===== src/rtl/ann_mac_scheduler_if.sv =====
// ann_mac_scheduler_if
//   Groups the control and status signals between the ANN MAC scheduler and
//   the datapath or host around it.
//
//   Signals:
//     Start, Abort   host -> scheduler  pass request / cancel
//     wt_addr        weight-memory read address
//     in_sel, in_idx MAC operand source and index
//     mac_en,mac_clr MAC accumulate strobe / load-instead-of-add
//     act_we, act_layer, act_idx  activation capture strobe and target
//     Busy, Done     pass in progress / one-cycle completion pulse
//     state_dbg      current scheduler state encoding, for observation only
//
//   Handshake: Start is a one-cycle request that is taken only while Busy=0
//   (there is no queueing, a Start seen while Busy=1 is simply dropped).
//   Done is a one-cycle completion pulse. mac_en and act_we are fire-and-forget
//   strobes: the datapath must consume them in the cycle they are high, there
//   is no ready/backpressure path back to the scheduler.
interface ann_mac_scheduler_if;
    logic       Start;
    logic       Abort;
    logic [7:0] wt_addr;
    logic       in_sel;
    logic [4:0] in_idx;
    logic       mac_en;
    logic       mac_clr;
    logic       act_we;
    logic       act_layer;
    logic [2:0] act_idx;
    logic       Busy;
    logic       Done;
    logic [2:0] state_dbg;

    modport master (
        input  Start, Abort,
        output wt_addr, in_sel, in_idx, mac_en, mac_clr,
               act_we, act_layer, act_idx, Busy, Done, state_dbg
    );

    modport slave (
        output Start, Abort,
        input  wt_addr, in_sel, in_idx, mac_en, mac_clr,
               act_we, act_layer, act_idx, Busy, Done, state_dbg
    );
endinterface


===== src/rtl/ann_mac_scheduler.sv =====
// ann_mac_scheduler
//   Sequences one forward pass of a two-layer fully connected network over a
//   single shared MAC. For each hidden neuron it streams N_IN weight/operand
//   pairs, waits out the one-cycle weight-memory latency, then strobes the
//   activation capture; the output layer does the same with N_HID operands
//   taken from the hidden-result register.
//
//   Ports:
//     Clock  rising-edge clock
//     Rst    synchronous active-high reset
//     bus    ann_mac_scheduler_if.master (Start/Abort in, schedule out)
module ann_mac_scheduler #(
    parameter int N_IN  = 30,
    parameter int N_HID = 5,
    parameter int N_OUT = 3
) (
    input  logic                       Clock,
    input  logic                       Rst,
    ann_mac_scheduler_if.master        bus
);

    typedef enum logic [2:0] {
        IDLE      = 3'd0,
        HID_ISSUE = 3'd1,
        HID_DRAIN = 3'd2,
        HID_ACT   = 3'd3,
        OUT_ISSUE = 3'd4,
        OUT_DRAIN = 3'd5,
        OUT_ACT   = 3'd6,
        FIN       = 3'd7
    } state_t;

    localparam logic [4:0] HID_LAST_I = 5'(N_IN - 1);
    localparam logic [4:0] OUT_LAST_I = 5'(N_HID - 1);
    localparam logic [2:0] HID_LAST_J = 3'(N_HID - 1);
    localparam logic [2:0] OUT_LAST_J = 3'(N_OUT - 1);

    state_t     state_q, state_d;
    logic [4:0] i_q, i_d;        // operand counter
    logic [2:0] j_q, j_d;        // neuron counter (hidden j, then output k)
    logic [7:0] addr_q, addr_d;  // running weight address

    logic       issuing;         // an operand is being issued this cycle
    logic       issue_sel;       // operand source for the current issue
    logic       mac_en_q;
    logic       mac_clr_q;

    // Last issued operand, shown on the bus outside the ISSUE states.
    logic [7:0] wt_addr_hold_q;
    logic [4:0] in_idx_hold_q;
    logic       in_sel_hold_q;

    // Weights are laid out hidden-neuron-major then output-neuron-major and
    // the schedule visits them in exactly that order, so a single running
    // address replaces the j*N_IN+i and N_HID*N_IN+k*N_HID+i products.
    always_ff @(posedge Clock) begin
        if (Rst) begin
            state_q        <= IDLE;
            i_q            <= '0;
            j_q            <= '0;
            addr_q         <= '0;
            mac_en_q       <= 1'b0;
            mac_clr_q      <= 1'b0;
            wt_addr_hold_q <= '0;
            in_idx_hold_q  <= '0;
            in_sel_hold_q  <= 1'b0;
        end else begin
            state_q   <= state_d;
            i_q       <= i_d;
            j_q       <= j_d;
            addr_q    <= addr_d;
            // Read data arrives one cycle after the address.
            mac_en_q  <= issuing && !bus.Abort;
            mac_clr_q <= issuing && !bus.Abort && (i_q == '0);
            if (issuing) begin
                wt_addr_hold_q <= addr_q;
                in_idx_hold_q  <= i_q;
                in_sel_hold_q  <= issue_sel;
            end
        end
    end

    always_comb begin
        state_d   = state_q;
        i_d       = i_q;
        j_d       = j_q;
        addr_d    = addr_q;
        issuing   = 1'b0;
        issue_sel = 1'b0;

        case (state_q)
            IDLE: begin
                if (bus.Start && !bus.Abort) begin
                    state_d = HID_ISSUE;
                    i_d     = '0;
                    j_d     = '0;
                    addr_d  = '0;
                end
            end
            HID_ISSUE: begin
                issuing = 1'b1;
                addr_d  = addr_q + 8'd1;
                if (i_q == HID_LAST_I) begin
                    state_d = HID_DRAIN;
                end else begin
                    i_d = i_q + 5'd1;
                end
            end
            HID_DRAIN: state_d = HID_ACT;
            HID_ACT: begin
                i_d = '0;
                if (j_q == HID_LAST_J) begin
                    j_d     = '0;
                    state_d = OUT_ISSUE;
                end else begin
                    j_d     = j_q + 3'd1;
                    state_d = HID_ISSUE;
                end
            end
            OUT_ISSUE: begin
                issuing   = 1'b1;
                issue_sel = 1'b1;
                addr_d    = addr_q + 8'd1;
                if (i_q == OUT_LAST_I) begin
                    state_d = OUT_DRAIN;
                end else begin
                    i_d = i_q + 5'd1;
                end
            end
            OUT_DRAIN: state_d = OUT_ACT;
            OUT_ACT: begin
                i_d = '0;
                if (j_q == OUT_LAST_J) begin
                    j_d     = '0;
                    state_d = FIN;
                end else begin
                    j_d     = j_q + 3'd1;
                    state_d = OUT_ISSUE;
                end
            end
            FIN:     state_d = IDLE;
            default: state_d = IDLE;
        endcase

        // Abort overrides whatever the pass would have done next.
        if (bus.Abort && (state_q != IDLE)) begin
            state_d = IDLE;
            i_d     = '0;
            j_d     = '0;
            addr_d  = '0;
        end
    end

    logic in_act;
    assign in_act = (state_q == HID_ACT) || (state_q == OUT_ACT);

    assign bus.wt_addr   = issuing ? addr_q    : wt_addr_hold_q;
    assign bus.in_idx    = issuing ? i_q       : in_idx_hold_q;
    assign bus.in_sel    = issuing ? issue_sel : in_sel_hold_q;

    // The abort cycle itself produces no strobes.
    assign bus.mac_en    = mac_en_q  && !bus.Abort;
    assign bus.mac_clr   = mac_clr_q && !bus.Abort;
    assign bus.act_we    = in_act && !bus.Abort;
    assign bus.act_layer = (state_q == OUT_ACT);
    assign bus.act_idx   = in_act ? j_q : 3'd0;
    assign bus.Busy      = (state_q != IDLE);
    assign bus.Done      = (state_q == FIN) && !bus.Abort;
    assign bus.state_dbg = state_q;

endmodule


===== src/flat_wrapper.sv =====
// flat-port wrapper written by rule: the top's interface ports become plain ports
module ann_mac_scheduler_flat 
#(
    parameter int N_IN  = 30,
    parameter int N_HID = 5,
    parameter int N_OUT = 3
)
  (Clock, Rst, bus_Start, bus_Abort, bus_wt_addr, bus_in_sel, bus_in_idx, bus_mac_en, bus_mac_clr, bus_act_we, bus_act_layer, bus_act_idx, bus_Busy, bus_Done, bus_state_dbg);
  ann_mac_scheduler_if bus_i ();
  input  logic Clock;
  input  logic Rst;
  input wire logic [$bits(bus_i.Start)-1:0] bus_Start;
  input wire logic [$bits(bus_i.Abort)-1:0] bus_Abort;
  output wire logic [$bits(bus_i.wt_addr)-1:0] bus_wt_addr;
  output wire logic [$bits(bus_i.in_sel)-1:0] bus_in_sel;
  output wire logic [$bits(bus_i.in_idx)-1:0] bus_in_idx;
  output wire logic [$bits(bus_i.mac_en)-1:0] bus_mac_en;
  output wire logic [$bits(bus_i.mac_clr)-1:0] bus_mac_clr;
  output wire logic [$bits(bus_i.act_we)-1:0] bus_act_we;
  output wire logic [$bits(bus_i.act_layer)-1:0] bus_act_layer;
  output wire logic [$bits(bus_i.act_idx)-1:0] bus_act_idx;
  output wire logic [$bits(bus_i.Busy)-1:0] bus_Busy;
  output wire logic [$bits(bus_i.Done)-1:0] bus_Done;
  output wire logic [$bits(bus_i.state_dbg)-1:0] bus_state_dbg;
  assign bus_i.Start = bus_Start;
  assign bus_i.Abort = bus_Abort;
  assign bus_wt_addr = bus_i.wt_addr;
  assign bus_in_sel = bus_i.in_sel;
  assign bus_in_idx = bus_i.in_idx;
  assign bus_mac_en = bus_i.mac_en;
  assign bus_mac_clr = bus_i.mac_clr;
  assign bus_act_we = bus_i.act_we;
  assign bus_act_layer = bus_i.act_layer;
  assign bus_act_idx = bus_i.act_idx;
  assign bus_Busy = bus_i.Busy;
  assign bus_Done = bus_i.Done;
  assign bus_state_dbg = bus_i.state_dbg;
  ann_mac_scheduler #(.N_IN(N_IN), .N_HID(N_HID), .N_OUT(N_OUT)) u_core (.Clock(Clock), .Rst(Rst), .bus(bus_i));
endmodule

===== config.mk =====
export PLATFORM = ihp-sg13g2
export DESIGN_NAME = ann_mac_scheduler_flat
export DESIGN_NICKNAME = d
export VERILOG_FILES = /design/src/rtl/ann_mac_scheduler_if.sv /design/src/rtl/ann_mac_scheduler.sv /design/src/flat_wrapper.sv
export SDC_FILE = /design/constraint.sdc
export NUM_CORES = 1
export LEC_CHECK = 0
export BUFFER_PORTS_ARGS = -buffer_cell sg13g2_buf_2
export CAP_MARGIN = 10
export CORE_UTILIZATION = 57
export DETAILED_ROUTE_END_ITERATION = 10
export GPL_TIMING_DRIVEN = 0
export HOLD_SLACK_MARGIN = 0.03
export PLACE_DENSITY = 0.79
export SYNTH_ARGS = -nofsm -noshare
export SYNTH_HDL_FRONTEND = slang
export SYNTH_SLANG_ARGS = --single-unit

===== constraint.sdc =====
create_clock -name Clock -period 1.3 [get_ports Clock]
set_input_delay 0.195 -clock Clock [delete_from_list [all_inputs] [get_ports Clock]]
set_output_delay 0.195 -clock Clock [all_outputs]
set_load 0.05 [all_outputs]

==> metrics, run 1 <==
die area 12750 um2; vias in the first global route 1737; WL per Instance 21.33 um; crit path capture bus_wt_addr[1]; Int Pwr 1.814 mW; fmax 0.7378 GHz; count leader, synth dfrbpq_1; Post-Syn Instances 210; share of cells above drive strength 1 20.78%; row count 20; number of port buffers 28; Layout area overhead 31.24%; n_taps 0; Syn Area/Cell approximately 16 um2; failing checks negative setup slack; register area share after synthesis 49.53%; clk_skew 0.005438 ns; status finished with violations; setup ws final -0.05529 ns; largest net degree at the start of global routing 9; final wirelength 6.570 mm; # hold bufs at CTS 0; Max-Cap Viols 0; cts bufs inserted 9; CTS H-tree lvls 3; top cells by area in the synthesized netlist dfrbpq_1, mux2_1, nor2b_1, nor2_1, a21oi_1; power per cell area a little under 500 nW/um2; top cell type by total area after synthesis dfrbpq_1; Core ar. 5842 um2; Worst Hold Class input pin to register; unrepaired setup endpoints after global routing yes; post-synth top area share 49.53%; #FFs+latches synth 35; Comb power frac 7.3%; clock buffer depth 2; Pre-antenna DRT Iters 4; final setup fails 16; global-route wire length before repair 10.58 mm; Place WS -0.2418 ns; CP endpoint kind output pin; Placed Area 4041 um2; Main synth FF type dfrbpq_1; diode count 0; Commonest cells post-synth dfrbpq_1, nor2b_1, nor2_1; crit-path max FO 8; startpoint class of the critical path register; Sequential Power Share 67.5%; # clock sinks 35; CTS tree done; clock share of power 25.1%; gpl congestion about 0.47; Arr. time, crit path 1.16 ns; Worst Reg-to-Reg Cells 6; Fin. Hold Viols 0; aggregate global-route resource usage between 7 and 8%; Initial Util 59.25%; remaining antenna violation count 0; hpwl dp roughly 4.6 mm; Least-Margin Pin Slew 0.2378 ns; vias 1692; # nets final 307; crit path kind register to output pin; WP data required approximately 1.1 ns; initial DRC count around 130; sw frac 16.84%; die span in y 112.9 um; post-synth cell types 31; mapped cell area roughly 3500 um2; Worst-Skew Late Latency about 0.23 ns; final period utilization 104.3%; vias per cell about 5.5; clock slew at reported path FFs about 0.04 ns; minimum clock period 1.355 ns; number of max-fanout violations in the final report 0; final slew viol count 0; grt total ovfl 0; post-route cell area approximately 4500 um2; IO Pins 30; P_leak 113.2 nW; # DRC 0; Ys Warns 1; origin of the critical flop-to-flop path u_core.bus.state_dbg[0]; CP startpoint u_core.bus.state_dbg[0]; relative slew slack between 90% and 100%; FF-to-FF setup slack roughly 0.09 ns; maximum VDD drop 14530 uV; antenna violations before repair 0; switching pwr ~0.37 mW; clk root buf buf_4; worst r2r dst u_core.addr_q[7]; chip width 112.9 um
-- cell usage in the layout (no fill, tap or decap), types with 7 or more instances in the layout --
cell | netlist | final
dfrbpq_1 | 35 | 32
buf_1 | 8 | 24
nand2_1 | 13 | 12
and2_1 | 13 | 11
buf_2 | 0 | 13
nor2b_1 | 21 | 21
mux2_2 | 0 | 7
tiehi | 1 | 35
nand3_1 | 8 | 8
o21ai_1 | 14 | 14
a21oi_1 | 14 | 12
inv_1 | 8 | 13
nor2_1 | 18 | 18
buf_4 | 1 | 23
buf_8 | 1 | 8
mux2_1 | 14 | 7
-- power groups by stage --
stage / clock network (mW) / registers (mW) / logic, mW
after floorplan: 0 / 1.49 / 0.0954
after global placement: 0 / 1.49 / 0.128
after detailed placement: 0 / 1.49 / 0.133
after CTS: 0.557 / 1.47 / 0.153
after global routing: 0.615 / 1.47 / 0.174
final: 0.548 / 1.47 / 0.160
-- final cells by class --
| cell class | count | area (um2) |
|---|---|---|
| buffer | 9 | 83.46 |
| clock buffer | 11 | 145.2 |
| clock inverter | 5 | 27.22 |
| fill | 245 | 1299 |
| inverter | 8 | 43.55 |
| multi-input combinational | 156 | 1638 |
| sequential | 35 | 1720 |
| tie | 35 | 254.0 |
| timing repair buffer | 49 | 631.4 |
-- metal layers --
metal,up-vias,wire [um],GRT usage (%)
Metal5,-,0,0
Metal4,0,137,0.07599
Metal3,34,2912,12.20
Metal2,760,3521,18.92
Metal1,898,-,-
-- worst max-delay path: stages (launching register included) --
cell and delay, ns:
dfrbpq_2 0.23, xor2_1 0.17, nand2_2 0.10, buf_8 0.10, buf_16 0.08, mux2_2 0.16, buf_8 0.10
-- kinds of logic after synthesis --
family	share of synthesized area [%]
xor+xnor	3.774
mux	7.338
other cells	0.2097
compound gates	9.431
simple gates	25.68
buf+inv	4.036
flops	49.53
-- registers in the layout (all words and copies together) (netlist names) --
name,flops
u_core.addr_q,8
u_core.wt_addr_hold_q,8
u_core.i_q,5
u_core.in_idx_hold_q,5
u_core.bus.state_dbg,3
u_core.j_q,3
u_core.in_sel_hold_q,1
u_core.mac_clr_q,1
u_core.mac_en_q,1
-- stage by stage --
stage / total power [mW] / setup TNS, ns / hold slack, ns / instances / util, %
after floorplan: 1.588 / 0 / 0.2614 / 244 / -
after global placement: 1.619 / -0.4743 / 0.3271 / 272 / 68.29
after detailed placement: 1.624 / -2.437 / 0.3368 / 279 / 69.16
after CTS: 2.184 / -1.042 / 0.1886 / 303 / 77.17
after global routing: 2.262 / -2.264 / 0.1742 / 308 / 77.76
final: 2.182 / -0.5527 / 0.1932 / 308 / 77.76
-- how the worst min path moves through the flow --
stage	startpoint	end	slack, ns	depth (start not counted)
floorplan	bus_Abort	u_core.mac_en_q	0.26	1
global placement	u_core.addr_q[1]	u_core.addr_q[1]	0.33	2
detailed placement	u_core.addr_q[5]	u_core.addr_q[5]	0.34	2
CTS	bus_Abort	u_core.mac_en_q	0.19	2
global route	bus_Abort	u_core.mac_en_q	0.17	2
finish	bus_Abort	u_core.mac_en_q	0.19	2
-- what timing repair did --
item	4_1_cts	5_1_grt
pin swaps	1	2
endpoints found under the hold margin	0	0
endpoints found under the setup margin	32	33
setup buffers	8	6
cloned	0	0
resized for setup	38	4
Power figures use the tool's default switching activity.
==> inputs of run 2 (changes only) <==
CORE_UTILIZATION = 46   (was 57)
GPL_ROUTABILITY_DRIVEN = 0   (was unset)
PLACE_DENSITY = 0.66   (was 0.79)
SKIP_CTS_REPAIR_TIMING = 1   (was unset)
==> run 2 against run 1 <==
The flow still finishes with violations (negative setup slack). Combinational power barely moved. Largest cell class unchanged. First-iteration DRC count decreased by 51%. Clock skew rose by 0.00068 ns. Wire length shrank 4.2%. Critical endpoint is now bus_in_idx[1]. Global-route usage fell by 1.5 points. Maximum frequency fell by 6.1%.
==> metrics, run 2 (synthesis gave the netlist of run 1 again) <==
Largest stage delay, worst path 0.20 ns (was 0.23 ns); most common cell after layout, fill and taps aside tiehi (unchanged); fin util 64.90% (was 77.76%); Layout area overhead 34.70% (was 31.24%); Metal2 WL 3.255 mm (was 3.521 mm); Fin. Hold Viols 0 (unchanged); # clock sinks 35 (unchanged); switching pwr 0.3635 mW (was 0.3674 mW); cts bufs inserted 9 (unchanged); Int Pwr 1.819 mW (was 1.814 mW); Metal3 routed wirelength 2.938 mm (was 2.912 mm); final period utilization 111.0% (was 104.3%); hpwl dp 4.574 mm (was 4.599 mm); Placed Cells 279 (unchanged); # DRC 0 (unchanged); relative slew slack 91.92% (was 90.51%); Initial Util 48.18% (was 59.25%); die area 14820 um2 (was 12750 um2); share of cells above drive strength 1 21.47% (was 20.78%); number of port buffers 28 (unchanged); worst-path cell chain buf_8 -> xor2_1 -> nand2_2 -> buf_2 -> buf_8 -> mux2_1 -> buf_8 (was xor2_1 -> nand2_2 -> buf_8 -> buf_16 -> mux2_2 -> buf_8); failing checks negative setup slack (unchanged); CTS H-tree lvls 3 (unchanged); WL per Instance 20.17 um (was 21.33 um); diode count 0 (unchanged); register cell area after layout 1720 um2 (unchanged); clock share of power 25.0% (was 25.1%); row count 22 (was 20); Fin Hold WS 0.1874 ns (was 0.1932 ns); final wirelength 6.293 mm (was 6.570 mm); power per cell area 468.1 nW/um2 (was 480.2 nW/um2); die span in y 121.8 um (was 112.9 um); Comb power frac 7.5% (was 7.3%); n_taps 0 (unchanged); setup TNS -1.757 ns (was -0.5527 ns); antenna violations before repair 0 (unchanged); Max-Cap Viols 0 (unchanged); # nets final 311 (was 307); vias 1627 (was 1692); clk_skew 0.006122 ns (was 0.005438 ns); crit-path max FO 4 (was 8); aggregate global-route resource usage 6.053% (was 7.600%); CTS tree done (unchanged); CP endpoint kind output pin (unchanged); startpoint class of the critical path register (unchanged); CP dominant cell by count buf_8 (unchanged); Fill cells 375 (was 245); Core ar. 7185 um2 (was 5842 um2); setup ws final -0.1430 ns (was -0.05529 ns); minimum clock period 1.443 ns (was 1.355 ns); fmax 0.6930 GHz (was 0.7378 GHz); remaining antenna violation count 0 (unchanged); most frequent cells in the layout tiehi, dfrbpq_1, buf_1, nor2b_1, nor2_1 (was tiehi, dfrbpq_1, buf_1, buf_4, nor2b_1); Power Total 2.183 mW (was 2.182 mW); chip width 121.8 um (was 112.9 um); WP data required 1.11 ns (about the same); crit path kind register to output pin (unchanged); global-route wire length before repair 9.612 mm (was 10.58 mm); Arr. time, crit path 1.25 ns (was 1.16 ns); Pre-antenna DRT Iters 4 (unchanged); grt total ovfl 0 (unchanged); sw frac 16.66% (was 16.84%); maximum VDD drop 4058 uV (was 14530 uV); vias per cell 5.215 (was 5.494); routed length on Metal4 98 um (was 137 um); status finished with violations (unchanged); Least-Margin Pin Slew 0.2027 ns (was 0.2378 ns); Crit-path slowest cell dfrbpq_2 (unchanged); Multi-input gate area 1647 um2 (was 1638 um2); P_leak 187.8 nW (was 113.2 nW); Worst-Skew Late Latency 0.23 ns (about the same); vias in the first global route 1641 (was 1737); final std cells w/o fill 312 (was 308); Worst Hold Class input pin to register (unchanged); initial DRC count 64 (was 131); FF-to-FF setup slack 0.09 ns (about the same); clk root buf buf_4 (unchanged); clock slew at reported path FFs 0.04 ns (about the same); number of max-fanout violations in the final report 0 (unchanged); Regs by FF count u_core.addr_q (8), u_core.wt_addr_hold_q (8) (unchanged); IO Pins 30 (unchanged); largest net degree at the start of global routing 9 (unchanged); unrepaired setup endpoints after global routing yes (unchanged); final setup fails 17 (was 16); Sequential Power Share 67.5% (about the same); final slew viol count 0 (unchanged); clock buffer depth 2 (unchanged)
[run 2: worst paths after layout]
check / from / end / cells past startpoint
worst max register to register: u_core.bus.state_dbg[2] / u_core.in_idx_hold_q[0] / 8
worst min register to register: u_core.addr_q[3] / u_core.addr_q[3] / 2
worst max-delay path: u_core.bus.state_dbg[2] / bus_in_idx[1] / 7
worst min-delay path: bus_Abort / u_core.mac_en_q / 2
[run 2: power by group through the flow]
stage,Sequential (mW),Combinational [mW],Clock [mW]
global placement,1.49,0.128,0
finish,1.47,0.163,0.546
global route,1.47,0.178,0.617
floorplan,1.49,0.0954,0
detailed placement,1.49,0.133,0
CTS,1.47,0.133,0.568
[run 2: per-stage QoR]
step / instance area [um2] / setup slack, ns
after global routing: 4663 / -0.2273
after CTS: 4213 / -0.5078
after detailed placement: 4041 / -0.2346
final: 4663 / -0.1430
after global placement: 3990 / -0.04566
after floorplan: 3736 / 0.02170
[run 2: worst max-delay path: cells and delay by family (launching register included)]
kind / cells / cell delay, ns
xor gates and xnor gates: 1 / 0.18
buffers and inverters: 4 / 0.36
DFF: 1 / 0.20
muxes: 1 / 0.16
and+or+nand+nor: 1 / 0.12
[run 2: metal layers]
| layer | track usage [%] | part of all wire [%] |
|---|---|---|
| Metal2 | 14.73 | 52 |
| Metal3 | 10.01 | 47 |
| Metal4 | 0 | 1.6 |
| Metal5 | 0 | 0 |
[run 2: layout make-up]
type	instances	area share, %
clock buffer	11	3.113
tie	35	5.447
inverter	8	0.9339
multi-input combinational	156	35.33
timing repair buffer	52	15.45
clock inverter	5	0.5837
sequential	35	36.89
buffer	10	2.257
==> inputs of run 3 (changes only) <==
GPL_TIMING_DRIVEN = unset   (was 0)
REMOVE_ABC_BUFFERS = 1   (was unset)
SKIP_CTS_REPAIR_TIMING = unset   (was 1)
==> run 3 against run 2 <==
Maximum frequency up 15%. Highest routed layer unchanged. Utilization down 0.96 points. Count of clock-buffer cells in the layout down 2. Critical path type unchanged. The flow now finishes without violations. Power down 1.7%. Hold slack worse by 0.047 ns. Global-route usage up 0.20 points. Clock skew down 0.00054 ns. Largest power group unchanged. First-iteration DRC count up 13%. Sequential power about the same. Die area unchanged. Combinational power down 3%. Critical endpoint is now bus_wt_addr[3].
==> metrics, run 3 (synthesis gave the netlist of run 1 again) <==
vias 1575 (was 1627); number of port buffers 29 (was 28); maximum VDD drop 5681 uV (was 4058 uV); setup ws final 0.04502 ns (was -0.1430 ns); crit-path max FO 6 (was 4); WHS Path Cells 2 (unchanged); WL per Instance 20.25 um (was 20.17 um); final slew viol count 0 (unchanged); clk root buf buf_4 (unchanged); worst r2r dst u_core.addr_q[7] (was u_core.in_idx_hold_q[0]); CP endpoint kind output pin (unchanged); CTS tree done (unchanged); # clock sinks 35 (unchanged); clk_skew 0.005585 ns (was 0.006122 ns); # hold bufs at CTS 0; die span in y 121.8 um (unchanged); WP data required 1.11 ns (about the same); row count 22 (unchanged); CTS H-tree lvls 3 (unchanged); antenna violations before repair 0 (unchanged); remaining antenna violation count 0 (unchanged); Place WS 0.06736 ns (was -0.2346 ns); initial DRC count 72 (was 64); Power Total 2.146 mW (was 2.183 mW); vias per cell 5.147 (was 5.215); Fin. Hold Viols 0 (unchanged); diode count 0 (unchanged); Metal2 WL 3.430 mm (was 3.255 mm); status finished clean (was finished with violations); aggregate global-route resource usage 6.257% (was 6.053%); Metal3 routed wirelength 2.727 mm (was 2.938 mm); final wirelength 6.195 mm (was 6.293 mm); IO Pins 30 (unchanged); clock slew at reported path FFs 0.04 ns (about the same); final period utilization 96.54% (was 111.0%); Placed Cells 283 (was 279); global-route wire length before repair 10.04 mm (was 9.612 mm); most frequent cells in the layout tiehi, dfrbpq_1, nor2b_1, buf_1, buf_8 (was tiehi, dfrbpq_1, buf_1, nor2b_1, nor2_1); startpoint class of the critical path register (unchanged); vias in the first global route 1714 (was 1641); largest net degree at the start of global routing 9 (unchanged); Initial Util 48.18% (unchanged); routed length on Metal4 36 um (was 98 um); Pre-antenna DRT Iters 4 (unchanged); Worst-Skew Late Latency 0.23 ns (about the same); chip width 121.8 um (unchanged); crit path kind register to output pin (unchanged); relative slew slack 89.32% (was 91.92%); Hold Crit Start Rst (was bus_Abort); cts bufs inserted 9 (unchanged); origin of the critical flop-to-flop path u_core.bus.state_dbg[2] (unchanged); Regs by FF count u_core.addr_q (8), u_core.wt_addr_hold_q (8) (unchanged); number of max-fanout violations in the final report 0 (unchanged); grt total ovfl 0 (unchanged); Least-Margin Pin Slew 0.2677 ns (was 0.2027 ns); Arr. time, crit path 1.06 ns (was 1.25 ns); final std cells w/o fill 306 (was 312); unrepaired setup endpoints after global routing yes (unchanged); fmax 0.7968 GHz (was 0.6930 GHz); most common cell after layout, fill and taps aside tiehi (unchanged); # DRC 0 (unchanged); Worst Hold Class input pin to register (unchanged); Layout area overhead 32.70% (was 34.70%); power per cell area 467.2 nW/um2 (was 468.1 nW/um2); # nets final 307 (was 311); Core ar. 7185 um2 (unchanged); FF-to-FF setup slack 0.08 ns (was 0.09 ns); clock buffer depth 2 (unchanged); n_taps 0 (unchanged); P_leak 193.5 nW (was 187.8 nW); share of cells above drive strength 1 19.28% (was 21.47%); die area 14820 um2 (unchanged); hold path endpoint u_core.mac_en_q (unchanged); Max-Cap Viols 0 (unchanged); Worst Reg-to-Reg Cells 8 (unchanged); hpwl dp 4.756 mm (was 4.574 mm); minimum clock period 1.255 ns (was 1.443 ns); final setup fails 0 (was 17)
## run 3: cell count changes in the layout (fill, tap and decap cells not counted), moves of 2 or more
cell,change
buf_1,-8
mux2_1,+5
mux2_2,-5
a21oi_1,+2
a21oi_2,-2
buf_8,+2
dfrbpq_1,+2
dfrbpq_2,-2
## run 3: critical path, stage by stage, from the launching register on
cell	delay, ns
dfrbpq_1	0.19
xor2_1	0.16
nand2_2	0.09
buf_4	0.11
mux2_1	0.17
buf_8	0.10
## run 3: worst max-delay path by stage
stage,from,to,slack [ns],depth (start not counted)
after floorplan,u_core.bus.state_dbg[2],u_core.in_idx_hold_q[0],-0.26,4
after global placement,bus_Start,u_core.i_q[4],0.08,6
after detailed placement,bus_Start,u_core.i_q[0],0.07,6
after CTS,u_core.bus.state_dbg[0],bus_in_idx[0],0.001,5
after global routing,u_core.bus.state_dbg[0],bus_wt_addr[3],-0.04,5
final,u_core.bus.state_dbg[2],bus_wt_addr[3],0.05,5
## run 3: where the power goes
part | switching (mW) | internal [mW]
Combinational | 0.0922 | 0.0652
Clock | 0.253 | 0.265
Sequential | 0.00455 | 1.47
Total | 0.350 | 1.80
## run 3: per-layer routing
| layer | track usage, % | up-vias | share of wire [%] |
|---|---|---|---|
| Metal3 | 10.41 | 16 | 44 |
| Metal5 | 0 | - | 0 |
| Metal2 | 15.14 | 663 | 55 |
| Metal4 | 0 | 0 | 0.58 |
| Metal1 | - | 896 | - |
## run 3: area by class of cell
cell class | count | area (um2)
repair buffers | 58 | 798.3
tie cells | 35 | 254.0
flip-flops and latches | 35 | 1716
multi-input cells | 156 | 1622
clock buffers | 9 | 130.6
clock inverters | 5 | 27.22
inverters | 8 | 45.36
fillers | 365 | 2591
## run 3: per-stage QoR
| stage | hold WS [ns] | util, % | area [um2] | setup TNS [ns] |
|---|---|---|---|---|
| 6_report | 0.1402 | 63.94 | 4594 | 0 |
| 2_1_floorplan | 0.2478 | - | 3612 | -6.516 |
| 4_1_cts | 0.1335 | 60.08 | 4316 | 0 |
| 5_1_grt | 0.1266 | 63.94 | 4594 | -0.2085 |
| 3_3_place_gp | 0.3335 | 56.01 | 4024 | 0 |
| 3_5_place_dp | 0.3418 | 56.01 | 4024 | 0 |
## run 3: repair_timing
| item | CTS | global route |
|---|---|---|
| endpoints found under the hold margin | 0 | 0 |
| endpoints found under the setup margin | 16 | 24 |
| setup buffers | 5 | 5 |
| pin swaps | 2 | 4 |
| cloned | 0 | 0 |
| resized for setup | 23 | 36 |
